[src/rtl/edge_event_arbiter.sv]
// ---------------------------------------------------------------------------
// edge_event_arbiter
//
// Multi-channel edge-event scheduler. Each asynchronous input line is
// synchronised, and its rising and/or falling edges (selected per channel by
// edge_mode) are detected. Each detected edge is latched as a pending event
// together with a timestamp and its polarity. Pending events are then
// serialised, one at a time and in round-robin order, onto a valid/ready
// event port.
//
// Ports
//   clk         system clock; all logic runs on the rising edge
//   rst         synchronous, active-high reset
//   data_in     [N_CH]     asynchronous input lines
//   enable      1 = capture new edges; 0 = block capture (pending events still drain)
//   edge_mode   [2*N_CH]   per channel [2i+1:2i]: 00 off, 01 rise, 10 fall, 11 both
//   evt_valid   an event is being presented
//   evt_ready   consumer accepts the presented event when evt_valid is high
//   evt_ch      channel of the presented event
//   evt_rising  1 = rising edge, 0 = falling edge
//   evt_ts      timestamp taken when the edge became pending
//   overflow    [N_CH] sticky; set when an edge is lost on an already-pending channel
//   ovf_clr     single-cycle pulse that clears every overflow bit
// ---------------------------------------------------------------------------
module edge_event_arbiter #(
  parameter int N_CH        = 4,
  parameter int TS_W        = 16,
  parameter int SYNC_STAGES = 2,
  localparam int CH_W       = (N_CH > 1) ? $clog2(N_CH) : 1
) (
  input  logic                 clk,
  input  logic                 rst,
  input  logic [N_CH-1:0]      data_in,
  input  logic                 enable,
  input  logic [2*N_CH-1:0]    edge_mode,
  output logic                 evt_valid,
  input  logic                 evt_ready,
  output logic [CH_W-1:0]      evt_ch,
  output logic                 evt_rising,
  output logic [TS_W-1:0]      evt_ts,
  output logic [N_CH-1:0]      overflow,
  input  logic                 ovf_clr
);

  // Capture stays off for SYNC_STAGES+1 cycles after reset. This lets the
  // synchroniser and the prev register fill with the real line level, so a
  // line that is already high at reset never looks like a rising edge.
  localparam int WARM   = SYNC_STAGES + 1;
  localparam int WARM_W = $clog2(WARM + 1);

  typedef enum logic [0:0] {
    S_IDLE    = 1'b0,
    S_PRESENT = 1'b1
  } state_t;

  // -------------------------------------------------------------------------
  // Synchroniser, edge detector and timestamp counter
  // -------------------------------------------------------------------------
  logic [SYNC_STAGES-1:0][N_CH-1:0] sync_reg;
  logic [N_CH-1:0]                  sync_out;
  logic [N_CH-1:0]                  prev_reg;
  logic [WARM_W-1:0]                warm_reg;
  logic [TS_W-1:0]                  ts_reg;

  logic [N_CH-1:0] rise_det;
  logic [N_CH-1:0] fall_det;
  logic            capture_ok;
  logic [N_CH-1:0] edge_next;

  // Edges detected in the previous cycle. This stage gives the fixed
  // SYNC_STAGES+1 latency from the input sample to the pending flag.
  logic [N_CH-1:0] edge_reg;
  logic [N_CH-1:0] edge_pol_reg;

  assign sync_out   = sync_reg[SYNC_STAGES-1];
  assign capture_ok = enable && (warm_reg == '0);
  assign edge_next  = (rise_det | fall_det) & {N_CH{capture_ok}};

  always_ff @(posedge clk) begin
    if (rst) begin
      sync_reg     <= '0;
      prev_reg     <= '0;
      warm_reg     <= WARM_W'(WARM);
      ts_reg       <= '0;
      edge_reg     <= '0;
      edge_pol_reg <= '0;
    end else begin
      sync_reg <= {sync_reg[SYNC_STAGES-2:0], data_in};
      // prev follows sync unconditionally, so enabling a channel again
      // (or changing its mode) never produces a stale edge.
      prev_reg <= sync_out;
      if (warm_reg != '0) begin
        warm_reg <= warm_reg - WARM_W'(1);
      end
      ts_reg       <= ts_reg + TS_W'(1);
      edge_reg     <= edge_next;
      edge_pol_reg <= rise_det;
    end
  end

  // -------------------------------------------------------------------------
  // Round-robin grant: the search starts one past the last granted channel
  // -------------------------------------------------------------------------
  state_t          state_reg;
  logic [CH_W-1:0] rr_reg;
  logic [N_CH-1:0] pending_reg;
  logic [N_CH-1:0] pend_pol_reg;
  logic [TS_W-1:0] pend_ts_reg [N_CH];
  logic [N_CH-1:0] overflow_reg;

  logic            grant_found;
  logic [CH_W-1:0] grant_idx;
  logic [CH_W-1:0] cand;
  logic            grant_fire;

  always_comb begin
    grant_found = 1'b0;
    grant_idx   = '0;
    cand        = '0;
    for (int k = 1; k <= N_CH; k++) begin
      if (int'(rr_reg) + k >= N_CH) begin
        cand = CH_W'(int'(rr_reg) + k - N_CH);
      end else begin
        cand = CH_W'(int'(rr_reg) + k);
      end
      if (!grant_found && pending_reg[cand]) begin
        grant_found = 1'b1;
        grant_idx   = cand;
      end
    end
  end

  // A grant happens from IDLE, or on a handshake while presenting (back-to-back).
  assign grant_fire = grant_found && ((state_reg == S_IDLE) || evt_ready);

  // -------------------------------------------------------------------------
  // Per-channel pending slot and overflow flag
  // -------------------------------------------------------------------------
  logic [N_CH-1:0] grant_clr;
  logic [N_CH-1:0] load_slot;
  logic [N_CH-1:0] ovf_set;
  logic [N_CH-1:0] pending_next;
  logic [N_CH-1:0] overflow_next;

  genvar gi;
  generate
    for (gi = 0; gi < N_CH; gi++) begin : g_ch
      assign rise_det[gi]  = sync_out[gi] & ~prev_reg[gi] & edge_mode[2*gi];
      assign fall_det[gi]  = ~sync_out[gi] & prev_reg[gi] & edge_mode[2*gi+1];
      assign grant_clr[gi] = grant_fire && (grant_idx == CH_W'(gi));
      // The slot takes a new edge when it is empty, or when its current
      // event leaves in this same cycle.
      assign load_slot[gi] = edge_reg[gi] & (~pending_reg[gi] | grant_clr[gi]);
      // Otherwise the edge is lost; the oldest event is kept.
      assign ovf_set[gi]   = edge_reg[gi] & pending_reg[gi] & ~grant_clr[gi];
    end
  endgenerate

  assign pending_next  = (pending_reg & ~grant_clr) | edge_reg;
  // A new overflow beats a clear that arrives in the same cycle.
  assign overflow_next = ovf_set | (overflow_reg & ~{N_CH{ovf_clr}});
  assign overflow      = overflow_reg;

  always_ff @(posedge clk) begin
    if (rst) begin
      pending_reg  <= '0;
      pend_pol_reg <= '0;
      overflow_reg <= '0;
      for (int i = 0; i < N_CH; i++) begin
        pend_ts_reg[i] <= '0;
      end
    end else begin
      pending_reg  <= pending_next;
      overflow_reg <= overflow_next;
      for (int i = 0; i < N_CH; i++) begin
        if (load_slot[i]) begin
          pend_ts_reg[i]  <= ts_reg;
          pend_pol_reg[i] <= edge_pol_reg[i];
        end
      end
    end
  end

  // -------------------------------------------------------------------------
  // Output FSM; the evt_* outputs are registers
  // -------------------------------------------------------------------------
  always_ff @(posedge clk) begin
    if (rst) begin
      state_reg  <= S_IDLE;
      rr_reg     <= CH_W'(N_CH - 1);
      evt_valid  <= 1'b0;
      evt_ch     <= '0;
      evt_rising <= 1'b0;
      evt_ts     <= '0;
    end else begin
      case (state_reg)
        S_IDLE: begin
          if (grant_found) begin
            state_reg  <= S_PRESENT;
            evt_valid  <= 1'b1;
            evt_ch     <= grant_idx;
            evt_rising <= pend_pol_reg[grant_idx];
            evt_ts     <= pend_ts_reg[grant_idx];
            rr_reg     <= grant_idx;
          end
        end
        S_PRESENT: begin
          if (evt_ready) begin
            if (grant_found) begin
              evt_ch     <= grant_idx;
              evt_rising <= pend_pol_reg[grant_idx];
              evt_ts     <= pend_ts_reg[grant_idx];
              rr_reg     <= grant_idx;
            end else begin
              state_reg <= S_IDLE;
              evt_valid <= 1'b0;
            end
          end
        end
        default: begin
          state_reg <= S_IDLE;
          evt_valid <= 1'b0;
        end
      endcase
    end
  end

endmodule

[config.mk]
export PLATFORM = ihp-sg13g2
export DESIGN_NAME = edge_event_arbiter
export DESIGN_NICKNAME = d
export VERILOG_FILES = /design/src/rtl/edge_event_arbiter.sv
export SDC_FILE = /design/constraint.sdc
export NUM_CORES = 1
export LEC_CHECK = 0
export BUFFER_PORTS_ARGS = -buffer_cell sg13g2_buf_4
export CELL_PAD_IN_SITES_DETAIL_PLACEMENT = 1
export CELL_PAD_IN_SITES_GLOBAL_PLACEMENT = 2
export CORE_UTILIZATION = 41
export CTS_BUF_LIST = sg13g2_buf_2
export DETAILED_ROUTE_END_ITERATION = 10
export GPL_ROUTABILITY_DRIVEN = 0
export PLACE_DENSITY = 0.91
export SLEW_MARGIN = 20
export SYNTH_ARGS = -nofsm -noshare
export SYNTH_HDL_FRONTEND = slang
export SYNTH_SLANG_ARGS = --single-unit
[constraint.sdc]
create_clock -name clk -period 4.2 [get_ports clk]
set_input_delay 0.84 -clock clk [delete_from_list [all_inputs] [get_ports clk]]
set_output_delay 0.84 -clock clk [all_outputs]
set_load 0.01 [all_outputs]
Yosys cells after proc, flatten, opt, wreduce, memory -nomap -nowiden:

Memory sizes are Yosys's and may differ from the RTL's.
Cells that the tools add are included.

* register bits: 73
* bits in writable memories: 64
* output and inout bits: 24
* logic and storage cells: 182
* bits of input ports: 17
* memories kept: 1

* magnitude comparators: 9
* add/subtract/negate cells: 10
* eq/ne operators: 6
* muxes and demuxes: 59
* bitwise operators: 61
* reductions and logical operators: 17

Memory list
* pend_ts_reg: words 4, bits a word 16, rd ports 1, clocked after Yosys merged registers in 0, wr ports 4, RTL line 108 `logic [TS_W-1:0] pend_ts_reg [N_CH];`

Operator list (number)
* $mux 16: 6
* $pmux 16 s2: 1
* $mux 1: 30
* $and 1x1->1: 28
* $mux 2: 12
* $not 1->1: 17
* $add 16x1->16 const B: 1
* $lt 2x3->1 const B: 5
* $and 4x4->4: 3
* $or 4x4->4: 3
* $bmux 1 s2: 5
* $sub 2x1->2 const B: 5
* $ge 3x3->1 const B: 3
* $logic_and 1x1->1: 9
* $not 4->4: 2
* $or 1x1->1: 8
* $pmux 2 s2: 2
* $add 2x2->3 const B: 2
* $ne 2x2->1 const B: 3
* $pmux 1 s2: 3
* $add 2x3->4 const B: 1
* $eq 2x2->1 const B: 2
* $ge 4x3->1 const B: 1
* $logic_not 2->1: 2
* other kinds (6): 8

Longest topological paths before layout:

Gate-level depths: netlist of run 1.

* depth after elaboration: 23
* depth in mapped cells: 10
* mapped depth without buffers: 6

Worst setup path after synthesis of run 1:

OpenSTA, ideal clock, no wires.

* path kind: input port to flip-flop
* from: input rst
* to: memory pend_ts_reg[2][0]
* data arrival time: 1780 ps
* required time: 4083 ps
* library setup time: 117 ps
* path buffers: 3
* cell stages on the path: 9
* setup slack: 2304 ps
* cell sequence: buf_1 inv_1 nand2_1 nor4_1 a21o_1 buf_2 buf_1 and2_1 a21o_1

RTL lines
* start: declaration: RTL line 32 `input logic rst,`
* end: declaration: RTL line 108

Worst setup path after layout of run 1:

* from: register pending_reg[1]
* to: register evt_ts[8]

* cells in the longest elaborated chain, start to end: 16
* elaborated cells between the ends (all ways): 26
* those cells by class: 19 x mux; 6 x reduce/logical; 1 x memory

RTL lines
* start: declaration: RTL line 106 `logic [N_CH-1:0] pending_reg;`
* start signal: assignment: RTL line 173 `pending_reg <= pending_next;`
* $bmux 1 s2: RTL line 126 `if (!grant_found && pending_reg[cand]) begin`
* $mux 1 (implied by the code): RTL line 126
* $mux 1: RTL line 126
* $logic_not 1->1: RTL line 126
* $logic_and 1x1->1: RTL line 126
* $mux 1: RTL line 126
* $logic_not 1->1: RTL line 126
* $logic_and 1x1->1: RTL line 126
* $mux 1: RTL line 126
* $logic_not 1->1: RTL line 126
* $logic_and 1x1->1: RTL line 126
* $mux 2: RTL line 126
* $mem_v2 4x16
* $mux 16 (*): RTL line 198, 209
* $mux 16: RTL line 208 `if (evt_ready) begin`
* $pmux 16 s2 (*): RTL line 196 `case (state_reg)`
* end signal: assignment: RTL line 203 `evt_ts <= pend_ts_reg[grant_idx];`
* end signal: assignment: RTL line 212 `evt_ts <= pend_ts_reg[grant_idx];`
* end: declaration: RTL line 40 `output logic [TS_W-1:0] evt_ts,`

Mark *: on every way between the ends. The rest lies on a longest branch, timed or not. The select of a mux whose other input is x is not followed.
A chain may end at the register's enable or synchronous reset.

==> results of run 1 <==
## cell families (layout without fill, tap and decap cells)
logic type | Yosys count | count (layout) | share of synthesized area, %
multiplexers | 34 | 34 | 5.42
flip-flops | 137 | 137 | 58.9
AND/OR/NAND/NOR | 221 | 221 | 17.0
AO/OA/AOI/OAI | 125 | 125 | 12.5
other | 1 | 137 | 0.0637
buffers and inverters | 56 | 150 | 4.24
XOR/XNOR | 15 | 15 | 1.91
## power by group through the flow
stage	clock network (mW)	registers, mW	logic [mW]
after floorplan	0	1.79	0.0429
after global placement	0	1.80	0.0604
after detailed placement	0	1.80	0.0620
after CTS	0.572	1.77	0.0622
after global routing	0.640	1.77	0.0731
final	0.559	1.77	0.0643
## cell usage after synthesis (3+ instances only)
master,count
dfrbpq_1,137
xor2_1,6
a21o_1,71
buf_2,7
a22oi_1,4
nor3_1,20
buf_8,4
xnor2_1,9
nand2_1,9
nor2_1,62
a21oi_1,8
nor4_1,4
a21oi_2,4
inv_1,13
nand4_1,3
and2_1,77
nor2b_1,23
nand3_1,6
mux2_1,34
buf_4,3
nand2b_1,5
buf_1,29
nand3b_1,4
o21ai_1,38
## layout make-up
cell class / instances / area share, %
clock buffers: 49 / 3.34
clock inverters: 9 / 0.368
inverters: 13 / 0.531
multi-input cells: 395 / 31.4
flip-flops and latches: 137 / 50.4
tie cells: 137 / 7.46
repair buffers: 79 / 6.48
## stage by stage
step                cell area (µm²)  setup WS [ns]  hold slack, ns  total power, mW  cells
floorplan                     12400           2.30           0.246             1.84    725
global placement              12800           1.88           0.248             1.86    761
detailed placement            12800           1.79           0.253             1.86    761
CTS                           13300           2.24           0.269             2.40    819
global route                  13300           2.01           0.274             2.48    819
finish                        13300           2.21           0.266             2.39    819
## worst max path at each step
stage / to / startpoint / cells after the start / slack [ns]
2_1_floorplan: pend_ts_reg[2][0] / rst / 9 / 2.30
3_3_place_gp: pend_ts_reg[1][10] / evt_ready / 9 / 1.88
3_5_place_dp: pend_ts_reg[1][13] / evt_ready / 9 / 1.79
4_1_cts: evt_ts[11] / pending_reg[1] / 9 / 2.24
5_1_grt: pend_ts_reg[0][12] / pending_reg[1] / 9 / 2.01
6_report: evt_ts[8] / pending_reg[1] / 9 / 2.21
## layer usage
layer	wire length (µm)	vias up
Metal5	20	-
Metal4	295	2
Metal3	9300	42
Metal2	10600	1971
Metal1	-	2391
==> metrics.txt, run 1 <==
hold crit path type flip-flop to flip-flop; Mapped Area 0.0114 mm²; sequential cell area 0.00671 mm²; Setup violations, final 0; Vias/cell 5.38; actual slew at the worst max-slew pin 0.375 ns; hold buffers post-CTS 0; worst-path cell chain nor2b_1 > o21ai_1 > nand3_1 > buf_1 > buf_1 > buf_1 > mux2_1 > o21ai_1 > nor3_1; clock power share 23.4%; CTS sink cnt 137; Synth Flop Type dfrbpq_1; Multi-input gate area 0.00419 mm²; delay-heaviest family, CP buffers and inverters; share of cells above drive strength 1 11.7%; TAP cells 0; maximum vdd drop 1.49 mV; worst-skew pair later-pin latency 0.45 ns; Yosys top cell by area dfrbpq_1; WL/cell 24.7 µm; synth warn 1; vias in the first global route 5055; top cell type's share of synthesized area 58.9%; largest net degree at the start of global routing 17; initial antenna violation count 0; min Tclk post-route 1.99 ns; Gate Count Post-Synth 589; Syn Area/Cell 19.3 µm²; Sw Pwr 0.371 mW; DR iter-0 viols 181; HPWL Detailed 15600 µm; sequential cell area fraction in the yosys report 58.9%; Area Overhead vs Synth 17.0%; grt Metal2 use 16.5%; final core utilization 49.4%; worst path required time 4.51 ns; Yosys reg bits 137; Ports 41; Reg-to-Reg Start pending_reg[1]; die height 202 µm; sequential share of power 73.9%; Die Footprint 0.0407 mm²; Max Cap Viol 0; Starting Density 42.2%; Root Buffer buf_2; Int Power 2.02 mW; Critical Path AT 2.30 ns; WHS Endpoint sync_out[2]; Metal4 Resource Use GR 0.152%; crit path launch type flip-flop; cell mode on critical path buf_1; Sw Share 15.5%; reg2reg setup slack 2.21 ns; failing checks fanout limit; Final Cycle Share 47.5%; final setup TNS 0 ns; Post-DRT Antenna Nets 0; Clock Path Buffers 3; Worst Setup End Kind flip-flop; global routing's busiest layer Metal2; I/O Buffers 40; Global Route Usage Sum 6.94%; max incr delay on CP 0.29 ns; reg2reg end evt_ts[8]; routing usage on Metal3 11.6%; Die X 202 µm; most frequent cells in the layout dfrbpq_1 (137), tiehi (137), and2_1 (77); RSZ-0062 raised after global routing false; grt total ovfl 0; max_slew headroom 85.0%; CTS tree built; Initial DRT Pass Iterations 4; Buf/Inv on CP 3; Register-to-Register Path Depth 9; run status finished, violations left; H-tree Lvls 5; crit-path max FO 8; final slew viol count 0; Fillers 1806; pins over their fanout limit 1; HP Start sync_reg[2]; leak pwr 837 nW; Core ar. 0.0270 mm²; slowest stage cell, crit path dfrbpq_1; max reg flops 64; ANT cells 0; # Post-CTS Setup Buffers 0; fmax 502 MHz; nets@finish 829; WL final 20200 µm; vias 4406; number of CTS-inserted buffers 49; PostCTS Resize Cnt 0; first-pass GRT wire length 33000 µm; skew final 0.0301 ns; final hold viol count 0; clk slew on worst S/H paths 0.06 ns; PwrDens 180 mW/mm²; count of different cell masters after synthesis 31; hold-critical path depth 1; num rows 43; Logic pwr share 2.7%; Area contributors post-synth dfrbpq_1 (59%), a21o_1 (7.9%), and2_1 (6.1%); WS Path Type flip-flop to flip-flop; DR DRC count 0
Power figures use the tool's default switching activity.
==> run 2, diff against run 1 <==
--- a/config.mk
+++ b/config.mk
@@ -8,7 +8,7 @@
 export BUFFER_PORTS_ARGS = -buffer_cell sg13g2_buf_4
 export CELL_PAD_IN_SITES_DETAIL_PLACEMENT = 1
 export CELL_PAD_IN_SITES_GLOBAL_PLACEMENT = 2
-export CORE_UTILIZATION = 41
+export CORE_UTILIZATION = 39
 export CTS_BUF_LIST = sg13g2_buf_2
 export DETAILED_ROUTE_END_ITERATION = 10
 export GPL_ROUTABILITY_DRIVEN = 0
==> constraint.sdc (replaced) <==
create_clock -name clk -period 1.7 [get_ports clk]
set_input_delay 0.34 -clock clk [delete_from_list [all_inputs] [get_ports clk]]
set_output_delay 0.34 -clock clk [all_outputs]
set_load 0.01 [all_outputs]
==> metrics.txt, run 2 (same netlist as run 1, synthesis figures left out) <==
leak pwr 895 nW (+7.0%); total power draw 5.93 mW (+150%); run status finished, violations left; die height 206 µm (+2.1%); skew final 0.0293 ns (-0.000770 ns); Fillers 1936 (+7.2%); HP Start edge_mode[5]; H-tree Lvls 5 (unchanged); Area Overhead vs Synth 20.0%; I/O Buffers 40 (unchanged); Ports 41 (unchanged); commonest non-fill, non-tap cell in the layout tiehi; Vias/cell 5.30 (-1.5%); Final Cycle Share 94.4% (+47 points); Clock Path Buffers 3 (unchanged); Core ar. 0.0283 mm² (+5.0%); largest net degree at the start of global routing 17 (unchanged); final instance area 0.0137 mm² (+2.6%); fmax 623 MHz (+24%); grt total ovfl 0 (unchanged); max_slew headroom 90.4% (+5.3 points); most frequent cells in the layout tiehi (137), dfrbpq_1 (136), and2_1 (77); HPWL Detailed 16000 µm (+2.4%); Setup violations, final 0 (unchanged); Root Buffer buf_2; delay-heaviest family, CP compound AO/OA/AOI/OAI gates; final slew viol count 0 (unchanged); post-placement worst setup slack 0.0270 ns (-1.77 ns); number of CTS-inserted buffers 49 (unchanged); first-pass GRT wire length 33100 µm (+0.28%); Global Route Usage Sum 6.83% (-0.11 points); Max Cap Viol 0 (unchanged); Multi-input gate area 0.00419 mm² (unchanged); Buf/Inv on CP 2 (-1); PwrDens 433 mW/mm² (+140%); vias 4516 (+2.5%); clk slew on worst S/H paths 0.07 ns (about the same); sequential cell area 0.00671 mm² (about the same); CTS sink cnt 137 (unchanged); hold crit path type input port to flip-flop; vias in the first global route 4989 (-1.3%); max incr delay on CP 0.25 ns (-0.04 ns); worst-skew pair later-pin latency 0.44 ns (about the same); num rows 44 (+2.3%); maximum vdd drop 3.80 mV (+160%); ANT cells 0 (unchanged); Worst Setup End Kind flip-flop; DR DRC count 0 (unchanged); Die Footprint 0.0424 mm² (+4.2%); pins over their fanout limit 1 (unchanged); Post-DRT Antenna Nets 0 (unchanged); crit path launch type flip-flop; PnR worst setup slack 0.0952 ns (-2.11 ns); failing checks fanout limit; CTS tree built; crit-path max FO 8 (unchanged); dpl cell area 0.0130 mm² (+1.4%); Initial DRT Pass Iterations 4 (unchanged); initial antenna violation count 0 (unchanged); worst-path cell chain nor2b_1 > o21ai_1 > nand3_1 > buf_1 > o21ai_1 > a21oi_2 > buf_1 > a21o_1; final core utilization 48.2% (-1.1 points); CP startpoint pending_reg[3]; WL/cell 24.5 µm (-0.90%); Reg-to-Reg Start pending_reg[3]; WS Path Type flip-flop to flip-flop; slowest stage cell, crit path dfrbpq_1; DR iter-0 viols 115 (-36%); Die X 206 µm (+2.1%); Critical Path AT 1.91 ns (-0.39 ns); WL final 20800 µm (+3.1%); actual slew at the worst max-slew pin 0.242 ns (-0.134 ns); max reg flops 64 (unchanged); Starting Density 40.2% (-2.0 points); final hold viol count 0 (unchanged); share of cells above drive strength 1 13.1% (+1.4 points); nets@finish 862 (+4.0%); TAP cells 0 (unchanged); worst path required time 2.00 ns (-2.51 ns); min Tclk post-route 1.60 ns (-0.388 ns)
==> run 2: changes by cell type in the layout (fill, tap and decap cells not counted), sizes merged <==
| cell | change |
|---|---|
| dlygate4sd3 | +5 |
| buf | +28 |
==> run 2: path summary, 6_finish.rpt <==
path / to / slack [ns] / cells past startpoint
hold reg to reg: sync_out[1] / 0.25 / 1
setup / recovery: pend_ts_reg[2][6] / 0.1 / 8
hold / removal: edge_reg[2] / 0.11 / 3
setup reg to reg: pend_ts_reg[2][6] / 0.1 / 8
==> run 2: final cells by class <==
class / instances / share of cell area (%)
tie cells: 137 / 7.27
inverters: 13 / 0.518
clock inverters: 9 / 0.358
repair buffers: 112 / 8.85
multi-input cells: 395 / 30.6
clock buffers: 49 / 3.25
flip-flops and latches: 137 / 49.1
==> run 2: where the power goes <==
part	switching, mW	total, mW	internal, mW
Sequential	0.0138	4.37	4.36
Clock	0.800	1.38	0.582
Combinational	0.106	0.172	0.0665
==> run 2: tightest hold or removal path: cells and delay by family <==
family	cells	cell delay, ns
buffers and inverters	1	0.06
AOI/OAI and AO/OA	1	0.07
and+or+nand+nor	1	0.04
==> run 2: repair_timing <==
action                                  4_1_cts  5_1_grt
gates resized for setup                       2        4
endpoints found under the hold margin         0        6
hold buffers                                  0        5
endpoints found under the setup margin        3       44
pin swaps                                     0        5
setup buffers                                 0       10
==> run 2: per-layer routing <==
layer   GRT usage (%)  wire length [µm]  vias to the layer above
Metal5              0                29                        -
Metal3           11.1              9280                       44
Metal1              -                 -                     2448
Metal2           16.6             11300                     2022
Metal4          0.126               205                        2
==> run 2: metrics by stage <==
| step | hold WS (ns) | setup TNS [ns] | std cells |
|---|---|---|---|
| 2_1_floorplan | 0.246 | 0 | 725 |
| 3_3_place_gp | 0.248 | 0 | 779 |
| 3_5_place_dp | 0.249 | 0 | 779 |
| 4_1_cts | 0.0245 | 0 | 837 |
| 5_1_grt | 0.0311 | -0.0427 | 852 |
| 6_report | 0.114 | 0 | 852 |
==> run 3, diff against run 2 <==
--- a/config.mk
+++ b/config.mk
@@ -12,7 +12,7 @@
 export CTS_BUF_LIST = sg13g2_buf_2
 export DETAILED_ROUTE_END_ITERATION = 10
 export GPL_ROUTABILITY_DRIVEN = 0
-export PLACE_DENSITY = 0.91
+export PLACE_DENSITY = 0.82
 export SLEW_MARGIN = 20
 export SYNTH_ARGS = -nofsm -noshare
 export SYNTH_HDL_FRONTEND = slang
==> metrics.txt, run 3 (same netlist as run 1, synthesis figures left out) <==
final setup TNS 0 ns (unchanged); reg2reg setup slack 0.12 ns (+0.02 ns); die height 206 µm (unchanged); Post-DRT Antenna Nets 0 (unchanged); HPWL Detailed 16300 µm (+1.9%); Global Route Usage Sum 6.89% (+0.065 points); Area Overhead vs Synth 19.3%; Sw Share 15.8% (+0.26 points); PwrDens 437 mW/mm² (+0.88%); crit path launch type flip-flop; largest net degree at the start of global routing 17 (unchanged); pins over their fanout limit 1 (unchanged); maximum vdd drop 4.03 mV (+5.9%); Critical Path AT 1.90 ns (about the same); vias 4466 (-1.1%); max reg flops 64 (unchanged); grt total ovfl 0 (unchanged); actual slew at the worst max-slew pin 0.290 ns (+0.0482 ns); Vias/cell 5.33 (+0.54%); number of CTS-inserted buffers 49 (unchanged); final hold viol count 0 (unchanged); skew final 0.0298 ns (+0.000477 ns); max_slew headroom 88.4% (-1.9 points); leak pwr 902 nW (+0.80%); final slew viol count 0 (unchanged); min Tclk post-route 1.58 ns (-0.0212 ns); Die X 206 µm (unchanged); final cell count without fillers 838 (-1.6%); most frequent cells in the layout dfrbpq_1 (137), tiehi (137), and2_1 (77); num rows 44 (unchanged); Setup violations, final 0 (unchanged); vias in the first global route 4982 (-0.14%); Max Cap Viol 0 (unchanged); sequential share of power 73.5% (-0.3 points); reg2reg end evt_ts[14]; Placed Instances 772 (-0.90%); Logic pwr share 2.9% (about the same); Int Power 5.00 mW (about the same); Sw Pwr 0.937 mW (+1.9%); CTS tree built; final core utilization 48.0% (-0.29 points); fmax 631 MHz (+1.3%); Clock Path Buffers 3 (unchanged); clk slew on worst S/H paths 0.06 ns (about the same); worst-skew pair later-pin latency 0.44 ns (about the same); Register-to-Register Path Depth 8 (unchanged); WL/cell 25.3 µm (+3.4%); HP Start edge_mode[5]; failing checks fanout limit; crit-path max FO 8 (unchanged); Ports 41 (unchanged); RSZ-0062 raised after global routing false; hold crit path type input port to flip-flop; ANT cells 0 (unchanged); worst path required time 2.01 ns (about the same); DR DRC count 0 (unchanged); share of cells above drive strength 1 13.6% (+0.46 points); Final Cycle Share 93.2% (-1.2 points); Core ar. 0.0283 mm² (unchanged); Worst Setup EP evt_ts[14]; WL final 21200 µm (+1.7%); total power draw 5.94 mW (+0.28%); initial antenna violation count 0 (unchanged); Fillers 1929 (-0.36%); first-pass GRT wire length 33400 µm (+0.91%); Root Buffer buf_2; run status finished, violations left; Worst Setup End Kind flip-flop; CP startpoint pending_reg[1]; CTS sink cnt 137 (unchanged); Reg-to-Reg Start pending_reg[1]; H-tree Lvls 5 (unchanged); clock power share 23.6% (+0.3 points); I/O Buffers 40 (unchanged); nets@finish 848 (-1.6%); Die Footprint 0.0424 mm² (unchanged); TAP cells 0 (unchanged); WS Path Type flip-flop to flip-flop; DR iter-0 viols 176 (+53%); Starting Density 40.2% (unchanged); Initial DRT Pass Iterations 4 (unchanged)
## run 3: cell count changes in the layout (fill, tap and decap cells not counted), sizes merged
| cell | change |
|---|---|
| buf | -14 |
## run 3: final cells by class
class	count	area, µm²	area share [%]
clock buffers	49	445	3.27
clock inverters	9	49.0	0.360
inverters	13	70.8	0.521
multi-input cells	395	4190	30.8
flip-flops and latches	137	6710	49.4
tie cells	137	994	7.32
repair buffers	98	1130	8.32
## run 3: power by group through the flow
stage	Combinational [mW]	Sequential [mW]	Clock, mW
after CTS	0.158	4.37	1.42
after detailed placement	0.158	4.44	0
after global placement	0.154	4.44	0
final	0.170	4.37	1.40
after global routing	0.194	4.36	1.58
after floorplan	0.106	4.43	0
## run 3: routing by layer
| layer | global-route usage, % | share of wire [%] | wire, µm | vias to the layer above |
|---|---|---|---|---|
| Metal3 | 11.6 | 46 | 9830 | 49 |
| Metal4 | 0 | 1.1 | 231 | 0 |
| Metal2 | 16.4 | 53 | 11100 | 1993 |
| Metal5 | 0 | 0 | 0 | - |
| Metal1 | - | - | - | 2424 |
## run 3: how the worst min path moves through the flow
stage          depth (start not counted)           to
4_1_cts                                2  sync_reg[1]
2_1_floorplan                          1  sync_out[0]
3_3_place_gp                           1  sync_out[2]
3_5_place_dp                           1  sync_out[3]
5_1_grt                                3  edge_reg[2]
6_report                               3  edge_reg[2]
## run 3: repair_timing
| action | in CTS | in global routing |
|---|---|---|
| gates resized for setup | 0 | 3 |
| hold buffers | 0 | 5 |
| setup endpoints to repair | 0 | 53 |
| setup buffers | 0 | 3 |
| endpoints found under the hold margin | 0 | 5 |
## run 3: metrics by stage
step                setup WS [ns]  area (µm²)  hold slack (ns)
floorplan                   0.304       12400            0.246
global placement            0.104       13000            0.250
detailed placement         0.0616       13000            0.250
CTS                       0.00558       13500           0.0305
global route              0.00615       13600           0.0519
finish                      0.116       13600           0.0966
## run 3: critical path, stage by stage (launching register included)
cell and delay [ns]:
dfrbpq_1 0.25, nor2b_1 0.13, o21ai_1 0.14, and3_1 0.23
buf_2 0.19, buf_2 0.18, mux2_1 0.19, o21ai_1 0.10
nor3_1 0.05
